The PDK used here is IHP SG13G2 with a modified .lib file: the timing, capacitance and power values were changed, while the .lef, .gds and wire RC files are unchanged. All results below are for the modified .lib, and differ from what the original PDK gives.

`config.mk`:
```
export PLATFORM = ihp-sg13g2
export DESIGN_NAME = serial_shift_unit_flat
export DESIGN_NICKNAME = d
export VERILOG_FILES = /design/src/rtl/serial_shift_unit_pkg.sv /design/src/rtl/serial_shift_unit_if.sv /design/src/rtl/serial_shift_unit_hold.sv /design/src/rtl/serial_shift_unit.sv /design/src/flat_wrapper.sv
export SDC_FILE = /design/constraint.sdc
export NUM_CORES = 1
export LEC_CHECK = 0
export BUFFER_PORTS_ARGS = -buffer_cell sg13g2_buf_2
export CORE_MARGIN = 24
export CORE_UTILIZATION = 53
export DETAILED_ROUTE_END_ITERATION = 10
export LIB_FILES = /design/modified/sg13g2_stdcell_typ_1p20V_25C.lib
export PLACE_DENSITY = 0.79
export SLEW_MARGIN = 0
export SYNTH_ARGS = -nofsm -noshare
export SYNTH_HDL_FRONTEND = slang
export SYNTH_SLANG_ARGS = --single-unit
```
`constraint.sdc`:
```
create_clock -name clk -period 2.4 [get_ports clk]
set_input_delay 0.48 -clock clk [delete_from_list [all_inputs] [get_ports clk]]
set_output_delay 0.48 -clock clk [all_outputs]
set_load 0.005 [all_outputs]
```
`src/rtl/serial_shift_unit_pkg.sv`:
```
// Shared types and helpers for the serial shift unit: FSM state encoding and
// the frame-length normalisation rule.
package serial_shift_pkg;

  typedef enum logic [0:0] {
    SST_IDLE  = 1'b0,
    SST_SHIFT = 1'b1
  } sst_state_t;

  // A requested length of zero, or one beyond the word width, means a full-width frame.
  function automatic int unsigned eff_len(input int unsigned len, input int unsigned width);
    if ((len == 32'd0) || (len > width)) begin
      eff_len = width;
    end else begin
      eff_len = len;
    end
  endfunction

endpackage

```
`src/rtl/serial_shift_unit_if.sv`:
```
// Parallel handshake, serial link and receive-word bundle of the serial shift unit.
interface serial_shift_unit_if #(
  parameter int P_WIDTH = 8,
  parameter int CNT_W   = $clog2(P_WIDTH + 1)
);
  logic               p_valid;
  logic               p_ready;
  logic [P_WIDTH-1:0] p_data;
  logic [CNT_W-1:0]   p_len;
  logic               s_out;
  logic               s_valid;
  logic               s_last;
  logic               s_in;
  logic [P_WIDTH-1:0] rx_data;
  logic               rx_valid;

  modport master (
    output p_valid, p_data, p_len, s_in,
    input  p_ready, s_out, s_valid, s_last, rx_data, rx_valid
  );

  modport slave (
    input  p_valid, p_data, p_len, s_in,
    output p_ready, s_out, s_valid, s_last, rx_data, rx_valid
  );
endinterface

```
`src/rtl/serial_shift_unit_hold.sv`:
```
// One-entry holding buffer that lets the next word wait while a frame is shifting.
module serial_shift_hold #(
  parameter int P_WIDTH = 8,
  parameter int CNT_W   = $clog2(P_WIDTH + 1)
) (
  input  logic               clk,
  input  logic               rst,
  input  logic               i_push,
  input  logic               i_pop,
  input  logic [P_WIDTH-1:0] i_data,
  input  logic [CNT_W-1:0]   i_len,
  output logic               o_full,
  output logic [P_WIDTH-1:0] o_data,
  output logic [CNT_W-1:0]   o_len
);

  logic               r_full;
  logic [P_WIDTH-1:0] r_data;
  logic [CNT_W-1:0]   r_len;

  // A push wins over a pop so a refill on the unload edge keeps the entry valid.
  always_ff @(posedge clk or posedge rst) begin
    if (rst) begin
      r_full <= 1'b0;
      r_data <= {P_WIDTH{1'b0}};
      r_len  <= {CNT_W{1'b0}};
    end else if (i_push) begin
      r_full <= 1'b1;
      r_data <= i_data;
      r_len  <= i_len;
    end else if (i_pop) begin
      r_full <= 1'b0;
    end else begin
      r_full <= r_full;
    end
  end

  assign o_full = r_full;
  assign o_data = r_data;
  assign o_len  = r_len;

endmodule

```
`src/rtl/serial_shift_unit.sv`:
```
// Full-duplex serialiser: parallel words in over valid/ready, one bit per clock
// out on s_out while s_in is gathered into a parallel receive word.
module serial_shift_unit
  import serial_shift_pkg::*;
#(
  parameter int P_WIDTH   = 8,
  parameter bit MSB_FIRST = 1'b0,
  parameter int CNT_W     = $clog2(P_WIDTH + 1)
) (
  input  logic                clk,
  input  logic                rst,
  serial_shift_unit_if.slave  bus
);

  localparam logic [0:0]       S_IDLE  = SST_IDLE;
  localparam logic [0:0]       S_SHIFT = SST_SHIFT;
  localparam logic [CNT_W-1:0] L_ONE   = CNT_W'(1);

  logic [0:0]         r_state;
  logic [P_WIDTH-1:0] r_shift;
  logic [CNT_W-1:0]   r_cnt;
  logic [CNT_W-1:0]   r_len;
  logic [P_WIDTH-1:0] r_rx;
  logic [P_WIDTH-1:0] r_rx_data;
  logic               r_rx_valid;

  logic               w_hold_full;
  logic [P_WIDTH-1:0] w_hold_data;
  logic [CNT_W-1:0]   w_hold_len;
  logic [CNT_W-1:0]   w_in_len;
  logic               w_shifting;
  logic               w_last;
  logic               w_free;
  logic               w_fire;
  logic               w_load;
  logic               w_pop;
  logic               w_push;
  logic [P_WIDTH-1:0] w_ld_data;
  logic [CNT_W-1:0]   w_ld_len;
  logic [P_WIDTH-1:0] w_ld_shift;
  logic [P_WIDTH-1:0] w_shift_next;
  logic [CNT_W-1:0]   w_rx_idx;
  logic [P_WIDTH-1:0] w_rx_next;

  assign w_in_len   = CNT_W'(eff_len(32'(bus.p_len), 32'(P_WIDTH)));
  assign w_shifting = (r_state == S_SHIFT);
  assign w_last     = w_shifting && (r_cnt == L_ONE);
  assign w_free     = !w_shifting || w_last;
  assign w_fire     = bus.p_valid && !w_hold_full;
  assign w_pop      = w_free && w_hold_full;
  assign w_load     = w_free && (w_hold_full || w_fire);
  assign w_push     = w_fire && !w_free;

  assign w_ld_data  = w_hold_full ? w_hold_data : bus.p_data;
  assign w_ld_len   = w_hold_full ? w_hold_len  : w_in_len;

  // MSB-first words are left-aligned on load so the next bit always sits in the top slot.
  assign w_ld_shift   = MSB_FIRST ? (w_ld_data << (P_WIDTH - int'(w_ld_len))) : w_ld_data;
  assign w_shift_next = MSB_FIRST ? {r_shift[P_WIDTH-2:0], 1'b0} : {1'b0, r_shift[P_WIDTH-1:1]};

  assign w_rx_idx  = r_len - r_cnt;
  assign w_rx_next = r_rx | ({{(P_WIDTH-1){1'b0}}, bus.s_in} << w_rx_idx);

  serial_shift_hold #(
    .P_WIDTH (P_WIDTH),
    .CNT_W   (CNT_W)
  ) u_hold (
    .clk    (clk),
    .rst    (rst),
    .i_push (w_push),
    .i_pop  (w_pop),
    .i_data (bus.p_data),
    .i_len  (w_in_len),
    .o_full (w_hold_full),
    .o_data (w_hold_data),
    .o_len  (w_hold_len)
  );

  always_ff @(posedge clk or posedge rst) begin
    if (rst) begin
      r_state    <= S_IDLE;
      r_shift    <= {P_WIDTH{1'b0}};
      r_cnt      <= {CNT_W{1'b0}};
      r_len      <= {CNT_W{1'b0}};
      r_rx       <= {P_WIDTH{1'b0}};
      r_rx_data  <= {P_WIDTH{1'b0}};
      r_rx_valid <= 1'b0;
    end else begin
      r_rx_valid <= w_last;
      if (w_last) begin
        r_rx_data <= w_rx_next;
      end
      if (w_load) begin
        r_state <= S_SHIFT;
        r_shift <= w_ld_shift;
        r_cnt   <= w_ld_len;
        r_len   <= w_ld_len;
        r_rx    <= {P_WIDTH{1'b0}};
      end else if (w_free) begin
        r_state <= S_IDLE;
        r_cnt   <= {CNT_W{1'b0}};
      end else begin
        r_shift <= w_shift_next;
        r_cnt   <= r_cnt - L_ONE;
        r_rx    <= w_rx_next;
      end
    end
  end

  assign bus.p_ready  = !w_hold_full;
  assign bus.s_valid  = w_shifting;
  assign bus.s_last   = w_last;
  assign bus.s_out    = w_shifting && (MSB_FIRST ? r_shift[P_WIDTH-1] : r_shift[0]);
  assign bus.rx_data  = r_rx_data;
  assign bus.rx_valid = r_rx_valid;

endmodule

```
`src/flat_wrapper.sv`:
```
// flat-port wrapper written by rule: the top's interface ports become plain ports
module serial_shift_unit_flat import serial_shift_pkg::*;
#(
  parameter int P_WIDTH   = 8,
  parameter bit MSB_FIRST = 1'b0,
  parameter int CNT_W     = $clog2(P_WIDTH + 1)
)
  (clk, rst, bus_p_valid, bus_p_data, bus_p_len, bus_s_in, bus_p_ready, bus_s_out, bus_s_valid, bus_s_last, bus_rx_data, bus_rx_valid);
  serial_shift_unit_if #(.P_WIDTH(P_WIDTH), .CNT_W(CNT_W)) bus_i ();
  input  logic clk;
  input  logic rst;
  input wire logic [$bits(bus_i.p_valid)-1:0] bus_p_valid;
  input wire logic [$bits(bus_i.p_data)-1:0] bus_p_data;
  input wire logic [$bits(bus_i.p_len)-1:0] bus_p_len;
  input wire logic [$bits(bus_i.s_in)-1:0] bus_s_in;
  output wire logic [$bits(bus_i.p_ready)-1:0] bus_p_ready;
  output wire logic [$bits(bus_i.s_out)-1:0] bus_s_out;
  output wire logic [$bits(bus_i.s_valid)-1:0] bus_s_valid;
  output wire logic [$bits(bus_i.s_last)-1:0] bus_s_last;
  output wire logic [$bits(bus_i.rx_data)-1:0] bus_rx_data;
  output wire logic [$bits(bus_i.rx_valid)-1:0] bus_rx_valid;
  assign bus_i.p_valid = bus_p_valid;
  assign bus_i.p_data = bus_p_data;
  assign bus_i.p_len = bus_p_len;
  assign bus_i.s_in = bus_s_in;
  assign bus_p_ready = bus_i.p_ready;
  assign bus_s_out = bus_i.s_out;
  assign bus_s_valid = bus_i.s_valid;
  assign bus_s_last = bus_i.s_last;
  assign bus_rx_data = bus_i.rx_data;
  assign bus_rx_valid = bus_i.rx_valid;
  serial_shift_unit #(.P_WIDTH(P_WIDTH), .MSB_FIRST(MSB_FIRST), .CNT_W(CNT_W)) u_core (.clk(clk), .rst(rst), .bus(bus_i));
endmodule
```
`ihp-sg13g2_excerpts/config.mk`:
```
# From ihp-sg13g2/config.mk (excerpt)
# The design's config.mk overrides what is set with ?=.
export DONT_USE_CELLS += \
sg13g2_lgcp_1 \
sg13g2_sighold \
sg13g2_slgcp_1 \
sg13g2_dfrbp_2
export CORE_MARGIN ?= 17.5
export PLACE_DENSITY ?= 0.65
export MIN_ROUTING_LAYER    ?= Metal2
export MAX_ROUTING_LAYER    ?= Metal5
```
`ihp-sg13g2_excerpts/tech.lef`:
```
# From ihp-sg13g2/lef/sg13g2_tech.lef (excerpt)
LAYER Metal1
  TYPE ROUTING ;
  DIRECTION HORIZONTAL ;
  PITCH 0.42 ;
  WIDTH 0.16 ;
END Metal1
LAYER Metal2
  TYPE ROUTING ;
  DIRECTION VERTICAL ;
  PITCH 0.48 ;
  WIDTH 0.20 ;
END Metal2
LAYER Metal3
  TYPE ROUTING ;
  DIRECTION HORIZONTAL ;
  PITCH 0.42 ;
  WIDTH 0.20 ;
END Metal3
LAYER Metal4
  TYPE ROUTING ;
  DIRECTION VERTICAL ;
  PITCH 0.48 ;
  WIDTH 0.20 ;
END Metal4
LAYER Metal5
  TYPE ROUTING ;
  DIRECTION HORIZONTAL ;
  PITCH 0.42 ;
  WIDTH 0.20 ;
END Metal5
# From ihp-sg13g2/lef/sg13g2_stdcell.lef (excerpt)
SITE CoreSite
  CLASS CORE ;
  SIZE 0.48 BY 3.78 ;
END CoreSite
```
`ihp-sg13g2_excerpts/setRC.tcl`:
```
# From ihp-sg13g2/setRC.tcl (excerpt)
# kohm/um and pF/um, for estimates until the routed wires are extracted.
set_layer_rc -layer Metal2 -resistance 2.53519E-03 -capacitance 1.69121E-04
set_layer_rc -layer Metal3 -resistance 1.54329E-03 -capacitance 1.82832E-04
set_layer_rc -layer Metal4 -resistance 6.31424E-04 -capacitance 1.66454E-04
set_layer_rc -layer Metal5 -resistance 6.84051E-04 -capacitance 8.57431E-05
set_wire_rc -signal -resistance 2.07259E-03 -capacitance 1.73072E-04
set_wire_rc -clock -resistance 2.48603E-03 -capacitance 1.44812E-04
```
`ihp-sg13g2_excerpts/modified/cells.lib`:
```
/* modified .lib: these are not the original PDK's values */
/* Excerpt of the modified library that the flow read. Cells: for some kinds of gate, the type with
   the most instances after synthesis of run 1. It also covers part of the worst setup path after
   synthesis of run 1. Some of that path's arcs have their delay table, with only the index points
   near the path's slews and loads. Where several tables fit an arc's edges, the slowest sets its
   delay; tables that set no delay on this path are left out. Further tables are examples, with
   their first few index points only. Everything else is left out. */
/* /design/modified/sg13g2_stdcell_typ_1p20V_25C.lib (modified) */
library (sg13g2_stdcell_typ_1p20V_25C) {
  delay_model : table_lookup;
  capacitive_load_unit (1,pf);
  leakage_power_unit : "1pW";
  time_unit : "1ns";
  voltage_unit : "1V";
  nom_voltage : 1.2;
  power_lut_template (POWER_7x7ds1) {
    variable_1 : input_transition_time;
    variable_2 : total_output_net_capacitance;
  }
  lu_table_template (TIMING_DELAY_7x7ds1) {
    variable_1 : input_net_transition;
    variable_2 : total_output_net_capacitance;
  }
  power_lut_template (passive_POWER_7x1ds1) {
    variable_1 : input_transition_time;
  }
  cell (sg13g2_a21oi_1) {
    area : 9.072;
    cell_leakage_power : 228.954;
    pin (Y) {
      direction : "output";
      function : "!((A1*A2)+B1)";
      timing () {
        related_pin : "A1";
        timing_sense : negative_unate;
        timing_type : combinational;
        cell_rise (TIMING_DELAY_7x7ds1) {
          index_1 ("0.0186, 0.0966");
          index_2 ("0.001, 0.0234");
          values ( \
            "0.045972, 0.175129", \
            "0.0711948, 0.206939" \
          );
        }
      }
    }
    pin (A1) {
      direction : "input";
      capacitance : 0.00316462;
    }
    pin (A2) {
      direction : "input";
      capacitance : 0.00320196;
    }
    pin (B1) {
      direction : "input";
      capacitance : 0.0030222;
    }
  }
  cell (sg13g2_and2_1) {
    area : 9.072;
    cell_leakage_power : 174.765;
    pin (X) {
      direction : "output";
      function : "(A*B)";
      timing () {
        related_pin : "A";
        timing_sense : positive_unate;
        timing_type : combinational;
        cell_rise (TIMING_DELAY_7x7ds1) {
          index_1 ("0.0186, 0.0966");
          index_2 ("0.001, 0.0234, 0.039");
          values ( \
            "0.0835348, 0.170203, 0.225269", \
            "0.124094, 0.211989, 0.266959" \
          );
        }
      }
    }
    pin (A) {
      direction : "input";
      capacitance : 0.00261884;
    }
    pin (B) {
      direction : "input";
      capacitance : 0.0026122;
    }
  }
  cell (sg13g2_buf_2) {
    area : 9.072;
    cell_leakage_power : 328.596;
    pin (X) {
      direction : "output";
      function : "A";
      timing () {
        related_pin : "A";
        timing_sense : positive_unate;
        timing_type : combinational;
        cell_rise (TIMING_DELAY_7x7ds1) {
          index_1 ("0.0186, 0.0966");
          index_2 ("0.001, 0.0468");
          values ( \
            "0.0807384, 0.181731", \
            "0.134652, 0.237201" \
          );
        }
      }
    }
    pin (A) {
      direction : "input";
      capacitance : 0.00235733;
    }
  }
  cell (sg13g2_dfrbpq_1) {
    area : 48.9888;
    cell_leakage_power : 837.246;
    pin (Q) {
      direction : "output";
      function : "IQ";
      timing () {
        related_pin : "CLK";
        timing_sense : non_unate;
        timing_type : rising_edge;
        cell_rise (TIMING_DELAY_7x7ds1) {
          index_1 ("0.0186, 0.0966, 0.174");
          index_2 ("0.001, 0.0234");
          values ( \
            "0.134428, 0.190538", \
            "0.166739, 0.223344", \
            "0.188815, 0.245315" \
          );
        }
      }
    }
    pin (CLK) {
      direction : "input";
      capacitance : 0.00254811;
      internal_power () {
        rise_power (passive_POWER_7x1ds1) {
          index_1 ("0.0186, 0.0966");
          values ( \
            "0.0109363, 0.0105539" \
          );
        }
      }
    }
    pin (D) {
      direction : "input";
      capacitance : 0.00130605;
    }
    pin (RESET_B) {
      direction : "input";
      capacitance : 0.00467973;
    }
    ff (IQ,IQN) {
      clear : "RESET_B'";
      clocked_on : "CLK";
      next_state : "D";
    }
  }
  cell (sg13g2_inv_1) {
    area : 5.4432;
    cell_leakage_power : 91.3546;
    pin (Y) {
      direction : "output";
      function : "!(A)";
      timing () {
        related_pin : "A";
        timing_sense : negative_unate;
        timing_type : combinational;
        cell_fall (TIMING_DELAY_7x7ds1) {
          index_1 ("0.0186, 0.0966");
          index_2 ("0.001, 0.0234, 0.039");
          values ( \
            "0.0246559, 0.0894638, 0.132194", \
            "0.0492084, 0.146134, 0.192798" \
          );
        }
      }
    }
    pin (A) {
      direction : "input";
      capacitance : 0.00232263;
    }
  }
  cell (sg13g2_mux2_1) {
    area : 18.144;
    cell_leakage_power : 689.749;
    pin (X) {
      direction : "output";
      function : "(!S*A0)+(S*A1)";
      timing () {
        related_pin : "S";
        timing_sense : negative_unate;
        timing_type : combinational;
        when : "(A0 * !A1)";
        cell_fall (TIMING_DELAY_7x7ds1) {
          index_1 ("0.0186, 0.0966");
          index_2 ("0.001, 0.0234");
          values ( \
            "0.146923, 0.216965", \
            "0.182312, 0.252277" \
          );
        }
      }
    }
    pin (A0) {
      direction : "input";
      capacitance : 0.00297519;
    }
    pin (A1) {
      direction : "input";
      capacitance : 0.00308653;
    }
    pin (S) {
      direction : "input";
      capacitance : 0.00540383;
    }
  }
  cell (sg13g2_nand2_1) {
    area : 7.2576;
    cell_leakage_power : 127.556;
    pin (Y) {
      direction : "output";
      function : "!(A*B)";
      timing () {
        related_pin : "A";
        timing_sense : negative_unate;
        timing_type : combinational;
        cell_rise (TIMING_DELAY_7x7ds1) {
          index_1 ("0.0186, 0.0966, 0.174");
          index_2 ("0.001, 0.0234, 0.039");
          values ( \
            "0.0193103, 0.0738313, 0.110582", \
            "0.0371498, 0.110086, 0.148147", \
            "0.0460524, 0.138812, 0.181419" \
          );
        }
      }
      internal_power () {
        related_pin : "B";
        rise_power (POWER_7x7ds1) {
          index_1 ("0.0186, 0.0966, 0.174");
          index_2 ("0.001, 0.0234");
          values ( \
            "0.00140025, 0.00150616", \
            "0.00129074, 0.00140844", \
            "0.00137425, 0.00136417" \
          );
        }
      }
    }
    pin (A) {
      direction : "input";
      capacitance : 0.0023376;
    }
    pin (B) {
      direction : "input";
      capacitance : 0.00241228;
    }
  }
  cell (sg13g2_nor2_1) {
    area : 7.2576;
    cell_leakage_power : 147.604;
    pin (Y) {
      direction : "output";
      function : "!(A+B)";
    }
    pin (A) {
      direction : "input";
      capacitance : 0.00243254;
    }
    pin (B) {
      direction : "input";
      capacitance : 0.00233525;
    }
  }
  cell (sg13g2_nor3_2) {
    area : 16.3296;
    pin (Y) {
      direction : "output";
      function : "!(A+B+C)";
      timing () {
        related_pin : "B";
        timing_sense : negative_unate;
        timing_type : combinational;
        cell_rise (TIMING_DELAY_7x7ds1) {
          index_1 ("0.0966, 0.174");
          index_2 ("0.001, 0.0468");
          values ( \
            "0.132973, 0.444747", \
            "0.154669, 0.483766" \
          );
        }
      }
    }
    pin (A) {
      direction : "input";
      capacitance : 0.00460775;
    }
    pin (B) {
      direction : "input";
      capacitance : 0.00460144;
    }
    pin (C) {
      direction : "input";
      capacitance : 0.00445748;
    }
  }
  cell (sg13g2_o21ai_1) {
    area : 9.072;
    cell_leakage_power : 244.415;
    pin (Y) {
      direction : "output";
      function : "!((A1+A2)*B1)";
      timing () {
        related_pin : "A1";
        timing_sense : negative_unate;
        timing_type : combinational;
        cell_rise (TIMING_DELAY_7x7ds1) {
          index_1 ("0.0186, 0.0966, 0.174");
          index_2 ("0.001, 0.0234, 0.039");
          values ( \
            "0.0855571, 0.286243, 0.42366", \
            "0.122046, 0.327721, 0.4655", \
            "0.145772, 0.363219, 0.501503" \
          );
        }
      }
      internal_power () {
        related_pin : "B1";
        rise_power (POWER_7x7ds1) {
          index_1 ("0.0186, 0.0966");
          index_2 ("0.001, 0.0234");
          values ( \
            "0.00169162, 0.0022046", \
            "0.00153842, 0.00196884" \
          );
        }
      }
    }
    pin (A1) {
      direction : "input";
      capacitance : 0.00252866;
    }
    pin (A2) {
      direction : "input";
      capacitance : 0.00250545;
    }
    pin (B1) {
      direction : "input";
      capacitance : 0.00240722;
    }
  }
  cell (sg13g2_or2_1) {
    area : 9.072;
    cell_leakage_power : 180.385;
    pin (X) {
      direction : "output";
      function : "(A+B)";
      timing () {
        related_pin : "A";
        timing_sense : positive_unate;
        timing_type : combinational;
        cell_rise (TIMING_DELAY_7x7ds1) {
          index_1 ("0.0186, 0.0966");
          index_2 ("0.001, 0.0234");
          values ( \
            "0.0687674, 0.149256", \
            "0.114107, 0.195234" \
          );
        }
      }
    }
    pin (A) {
      direction : "input";
      capacitance : 0.00232062;
    }
    pin (B) {
      direction : "input";
      capacitance : 0.00215929;
    }
  }
  cell (sg13g2_xor2_1) {
    area : 14.5152;
    cell_leakage_power : 295.707;
    pin (X) {
      direction : "output";
      function : "(A^B)";
      timing () {
        related_pin : "A";
        timing_sense : non_unate;
        timing_type : combinational;
        cell_rise (TIMING_DELAY_7x7ds1) {
          index_1 ("0.0186, 0.0966, 0.174");
          index_2 ("0.001, 0.0234, 0.039");
          values ( \
            "0.0575517, 0.186854, 0.275412", \
            "0.0855928, 0.219292, 0.308138", \
            "0.102753, 0.246597, 0.336188" \
          );
        }
      }
    }
    pin (A) {
      direction : "input";
      capacitance : 0.00442386;
    }
    pin (B) {
      direction : "input";
      capacitance : 0.00395442;
    }
  }
}
```
The following results are with the modified .lib, not the original.
==> Use of the excerpt's cells after synthesis of run 1 <==
{ "synth_cells_by_type": {"columns": ["cell_type", "count", "area_um2"], "rows": [
  ["dfrbpq_1", 47, 2302.5],
  ["nand2_1", 45, 326.6],
  ["o21ai_1", 31, 281.2],
  ["a21oi_1", 27, 244.9],
  ["mux2_1", 13, 235.9],
  ["and2_1", 11, 99.8],
  ["nor2_1", 10, 72.6],
  ["buf_2", 5, 45.4],
  ["inv_1", 5, 27.2],
  ["xor2_1", 4, 58.1],
  ["or2_1", 2, 18.1],
  ["nor3_2", 1, 16.3],
  ["other types (15)", 38, 457.2],
  ["total", 239, 4185.8]
]} }

==> Slew, load and delay along the worst setup path after synthesis of run 1 <==
No wires, ideal clock.
{ "synth_launch": {"kind": "input -> register", "input_arrival_ns": 0.4800} }
{ "synth_path_arcs": {"columns": ["cell_type", "arc", "edge_in_out", "input_slew_ns", "load_cap_pF", "cell_delay_ns"], "rows": [
  ["buf_2", "A->X", "rise->rise", 0.0000, 0.0268, 0.1246],
  ["inv_1", "A->Y", "rise->fall", 0.0932, 0.0208, 0.1326],
  ["nor3_2", "B->Y", "fall->rise", 0.1003, 0.0211, 0.2715],
  ["buf_8", "A->X", "rise->rise", 0.2580, 0.0523, 0.2291],
  ["mux2_1", "S->X", "rise->fall", 0.0704, 0.0013, 0.1714]
]} }
{ "synth_capture": {"arrival_time_ns": 1.4092, "required_time_ns": 2.2947, "slack_ns": 0.8855} }

The following results are with the modified .lib, not the original.
==> results of run 1 <==
==> final cells by class <==
type | count | area (um2)
fillers | 377 | 2830
inverters | 5 | 27.2
clock buffers | 10 | 140
repair buffers | 46 | 386
multi-input cells | 175 | 1700
flip-flops and latches | 47 | 2300
==> final timing paths <==
kind	start	cells past startpoint	slack, ns	end
max	u_core.r_cnt[0]$_DFF_PP0_	5	0.52	bus_s_last
min	u_core.r_len[0]$_DFFE_PP0P_	2	0.25	u_core.r_len[0]$_DFFE_PP0P_
max reg2reg	u_core.r_cnt[1]$_DFF_PP0_	5	0.78	u_core.u_hold.o_len[1]$_DFFE_PP0P_
min reg2reg	u_core.r_len[0]$_DFFE_PP0P_	2	0.25	u_core.r_len[0]$_DFFE_PP0P_
max in group asynchronous	rst	4	1.34	u_core.u_hold.o_data[4]$_DFFE_PP0P_
min in group asynchronous	rst	2	0.38	u_core.bus.rx_valid$_DFF_PP0_
==> power by group <==
group	total, W	switching (W)	internal (W)
Sequential	0.00161	0.000127	0.00148
Combinational	0.000641	0.000371	0.000269
Clock	0.000257	0.000149	0.000108
Total	0.00251	0.000647	0.00186
==> state kept, by name (all words and copies together) (netlist names) <==
signal / count
u_core.r_rx: 8
u_core.bus.rx_valid: 1
u_core.u_hold.o_full: 1
u_core.r_len: 4
u_core.r_shift: 8
u_core.bus.s_valid: 1
u_core.r_cnt: 4
u_core.u_hold.o_data: 8
u_core.u_hold.o_len: 4
u_core.bus.rx_data: 8
==> metal layers <==
metal   vias up  share of wire  wire (um)
Metal1      937              -          -
Metal2      756           0.52       3370
Metal3       24           0.46       2940
Metal4        0          0.022        143
Metal5        -              0          0
==> tightest hold or removal path, delay by kind of cell, from the launching register on <==
kind / cells / cell delay, ns
AND/OR/NAND/NOR: 2 / 0.06
flip-flops: 1 / 0.17
==> layout by cell type, fill, tap and decap left out <==
cell type	count
a221oi_1	2
dfrbpq_1	47
mux2_1	13
buf_2	30
xor2_1	4
or2_1	2
buf_1	17
a21o_1	6
nor3_2	1
nor3_1	1
nor2b_2	1
nand2_1	45
nand3_1	5
nand2b_1	3
nand2b_2	1
and2_1	11
and4_1	1
buf_4	9
nor2_1	10
inv_1	5
xnor2_1	3
nor2b_1	6
nor4_1	1
a21oi_1	27
o21ai_1	31
nand3b_1	1
==> stage by stage <==
stage	worst slack (ns)	power (W)	hold WS, ns	cells
after floorplan	0.824	0.00210	0.223	239
after global placement	0.672	0.00225	0.236	273
after detailed placement	0.622	0.00228	0.234	273
after CTS	0.487	0.00253	0.249	283
after global routing	0.289	0.00268	0.261	283
final	0.516	0.00251	0.248	283
==> cell families (layout without fill, tap and decap cells) <==
logic type,after synthesis,after routing
mux,13,13
compound gates,66,66
buf+inv,17,61
simple gates,89,89
xor+xnor,7,7
flops,47,47
==> run metrics, run 1 <==
Metal3 Use GR 0.0792; wire per inst 22.8 um; vias in the first global route 1780; cell area after synthesis 4190 um2; crit path kind flip-flop to primary output; Worst path top cell family by delay buffers and inverters; slowest cell on the critical path nor2b_1; post-synthesis sequential area ratio 0.550; htree depth 3; Rows 22; final hold vios 0; gr usage total 0.0485; final core utilization 0.617; Pre-Repair DR Iteration Count 4; Min-Delay Path Class flip-flop to flip-flop; number of well taps 0; initial core utilization 0.567; Data required, critical path 1.92 ns; status finished clean; total negative slack 0 ns; layout cell share with drive strength beyond 1 0.148; initial antenna violation count 0; number of distinct library cells after synthesis 27; Slew headroom 0.797; GRT overflow 0; first-pass GRT wire length 10600 um; clock sinks 47; antenna-violating nets left 0; area of the core 7380 um2; post-synth top area share 0.550; top-count cell post-synth dfrbpq_1; vias per cell 6.07; Leakage 329 nW; cells along the critical path buf_1 > nor2b_1 > nand3_1 > inv_1 > buf_2; Worst-Margin Slew 0.510 ns; Placed Area 4420 um2; Die W 137 um; Remaining DRCs 0; Post-Syn Instances 239; largest net degree at the start of global routing 9; MaxCap Viol Count 0; DP HPWL 5100 um; Synth-to-Final Area Change 8.93%; Post-synth top flop dfrbpq_1; post-synthesis mux area share 0.0564; number of top-level pins 29; crit path DAT 1.40 ns; number of synthesized register bits 47; final worst path period share 0.785; die area 18700 um2; Clock Skew 0.00801 ns; PortBufs 28; RePlAce Congestion 0.497; pwr/cell area 550 nW/um2; Most Used Layer, Global Route Metal2; Bufs and invs on worst path 3; main combinational cell family by area after synthesis simple AND/OR/NAND/NOR gates; CTS tree done; worst-path fanout max 7; Post-synth top cells 47 x dfrbpq_1, 45 x nand2_1, 31 x o21ai_1, 27 x a21oi_1, 13 x mux2_1; max-fanout violation count 0; Final Net Count 300; Critical Path End Type primary output; Achievable Freq 531 MHz; Skew-Pair Late Insertion Delay 0.34 ns; max-slew violations 0; DRT iter0 DRCs 123; synthesized area per cell 17.5 um2; top area cells in the synthesized netlist dfrbpq_1 55%, nand2_1 7.8%, o21ai_1 6.7%; Worst setup SP type flip-flop; Worst VDD drop 0.00384 V; ant diodes 0; Metal2 Use GR 0.119; complex-gate fraction of the synthesized area 0.151; cell area after layout 4560 um2; Synth area leader dfrbpq_1; Simple-Gate Fraction of Synth Area 0.176; max incr delay on CP 0.23 ns; Ys Warns 1; Clock Path Buffers 2; clk root buf buf_4; Hold Buf Count CTS 0; GR Util Metal4 0; min cycle time layout 1.88 ns; die height 137 um; PostCTS Resize Cnt 0; setup violators final 0; Syn Nets 255; setup bufs post-CTS 0; RSZ-0062 raised after global routing no; CTS Buf Count 9; DR vias 1717; xor/xnor share of the synthesized area 0.0243; Worst-path clk slew 0.06 ns; final wirelength 6450 um
(Power assumes the default switching activity.)
==> run 2: changes to the inputs <==
==> constraint.sdc (replaced) <==
create_clock -name clk -period 1.75 [get_ports clk]
set_input_delay 0.35 -clock clk [delete_from_list [all_inputs] [get_ports clk]]
set_output_delay 0.35 -clock clk [all_outputs]
set_load 0.005 [all_outputs]
The following results are with the modified .lib, not the original.
==> run 2 against run 1 <==
Clock-buffer cell count stayed put; non-clock buffer count is 3 higher; setup slack worse by 0.30 ns; register-to-register slack worse by 0.52 ns; global-route usage is 0.25 points higher; critical endpoint unchanged; largest power group unchanged.
==> run metrics, run 2 (synthesis gave the netlist of run 1 again) <==
status finished clean; hold depth 2 (unchanged); setup violators final 0 (unchanged); PortBufs 28 (unchanged); total internal power 0.00256 W (+37%); Pre-Repair DR Iteration Count 4 (unchanged); power share of the sequential group 0.639 (-0.003); Min-Delay Path Class input pin to flip-flop; commonest cells after routing, fill and taps aside 47 x dfrbpq_1, 45 x nand2_1, 31 x o21ai_1; Clk network pwr share 0.103 (about the same); total negative slack 0 ns (unchanged); setup bufs post-CTS 0 (unchanged); antenna-violating nets left 0 (unchanged); Worst-path clk slew 0.06 ns (about the same); Worst VDD drop 0.00866 V (+130%); initial core utilization 0.567 (unchanged); Remaining DRCs 0 (unchanged); Critical Path End Type primary output; Data required, critical path 1.40 ns (-0.52 ns); DR vias 1707 (-0.58%); Skew-Pair Late Insertion Delay 0.35 ns (about the same); max-slew violations 0 (unchanged); final wirelength 6720 um (+4.1%); R2R cell count 5 (unchanged); Die W 137 um (unchanged); layout cell share with drive strength beyond 1 0.150 (+0.00194); CTS Buf Count 9 (unchanged); crit path kind flip-flop to primary output; switching fraction of total power 0.259 (+0.00139); die height 137 um (unchanged); final hold vios 0 (unchanged); area of the core 7380 um2 (unchanged); gr usage total 0.0510 (+0.00249); DRT iter0 DRCs 119 (-3.3%); CTS tree done; Clock Path Buffers 2 (unchanged); MaxCap Viol Count 0 (unchanged); number of top-level pins 29 (unchanged); largest net degree at the start of global routing 9 (unchanged); final worst path period share 0.875; Clock Skew 0.00743 ns (-0.000583 ns); RePlAce Congestion 0.492 (-0.93%); Slew headroom 0.807 (+0.0105); multi-input logic area 1700 um2 (unchanged); vias in the first global route 1863 (+4.7%); min cycle time layout 1.53 ns; PostCTS Resize Cnt 0 (unchanged); max-fanout violation count 0 (unchanged); Achievable Freq 653 MHz; Leakage 324 nW (-1.4%); Filler Cell Count 379 (+0.53%); Switch Pwr 0.000896 W (+38%); Seq. cell area 2300 um2 (unchanged); vias per cell 5.97 (-1.6%); Hold Buf Count CTS 0 (unchanged); clk root buf buf_4; first-pass GRT wire length 11100 um (+4.1%); htree depth 3 (unchanged); Worst-Margin Slew 0.483 ns (-0.0264 ns); DP HPWL 5270 um (+3.5%); Rows 22 (unchanged); pwr/cell area 752 nW/um2 (+37%); worst-path fanout max 8 (+1); Final Net Count 303 (+1.0%); most common cell after layout, fill and taps aside dfrbpq_1; wire per inst 23.5 um (+3.0%); GRT overflow 0 (unchanged); Synth-to-Final Area Change 9.84%; number of well taps 0 (unchanged); RSZ-0062 raised after global routing no; Worst setup SP type flip-flop; crit path DAT 1.18 ns (-0.22 ns); Logic pwr share 0.258 (+0.003); ant diodes 0 (unchanged); die area 18700 um2 (unchanged); initial antenna violation count 0 (unchanged); Hold WS 0.224 ns (-0.0240 ns); clock sinks 47 (unchanged)
run 2: final cells by class:
cell class | instances | share of cell area
Inverter | 5 | 0.00592
Timing Repair Buffer | 49 | 0.0923
Multi-Input combinational cell | 175 | 0.371
Clock buffer | 10 | 0.0304
Sequential cell | 47 | 0.501
run 2: worst max-delay path: stages (launching register included):
cell	delay [ns]
dfrbpq_1	0.22
nor2_1	0.16
nand3_1	0.12
inv_1	0.16
buf_2	0.17
run 2: path summary, 6_finish.rpt:
check,from,endpoint,slack [ns]
max in group asynchronous,rst,u_core.u_hold.o_data[3]$_DFFE_PP0P_,0.91
min in group asynchronous,rst,u_core.bus.rx_valid$_DFF_PP0_,0.30
setup reg to reg,u_core.r_len[1]$_DFFE_PP0P_,u_core.r_rx[1]$_DFFE_PP0P_,0.26
hold / removal,bus_p_data[2],u_core.u_hold.o_data[2]$_DFFE_PP0P_,0.22
setup / recovery,u_core.r_cnt[1]$_DFF_PP0_,bus_s_last,0.22
hold reg to reg,u_core.r_shift[4]$_DFFE_PP0P_,u_core.r_shift[3]$_DFFE_PP0P_,0.26
run 2: stage by stage:
stage	total power [W]	util	std cells	worst slack (ns)	area, um2
after CTS	0.00348	0.623	286	0.176	4600
after floorplan	0.00287	-	239	0.304	4190
after global placement	0.00309	0.604	276	0.290	4460
after global routing	0.00369	0.623	286	0.0305	4600
after detailed placement	0.00314	0.604	276	0.278	4460
final	0.00346	0.623	286	0.219	4600
run 2: power by group through the flow:
stage / sequential [W] / clock (W) / combinational [W]
after floorplan: 0.00218 / 0 / 0.000696
after global placement: 0.00222 / 0 / 0.000862
after detailed placement: 0.00224 / 0 / 0.000899
after CTS: 0.00221 / 0.000367 / 0.000905
after global routing: 0.00225 / 0.000406 / 0.00103
final: 0.00221 / 0.000356 / 0.000890
run 2: layer usage:
metal / routed length (um) / GRT usage / vias up
Metal5: 0 / 0 / -
Metal2: 3640 / 0.124 / 739
Metal1: - / - / 944
Metal3: 2940 / 0.0842 / 24
Metal4: 138 / 0 / 0
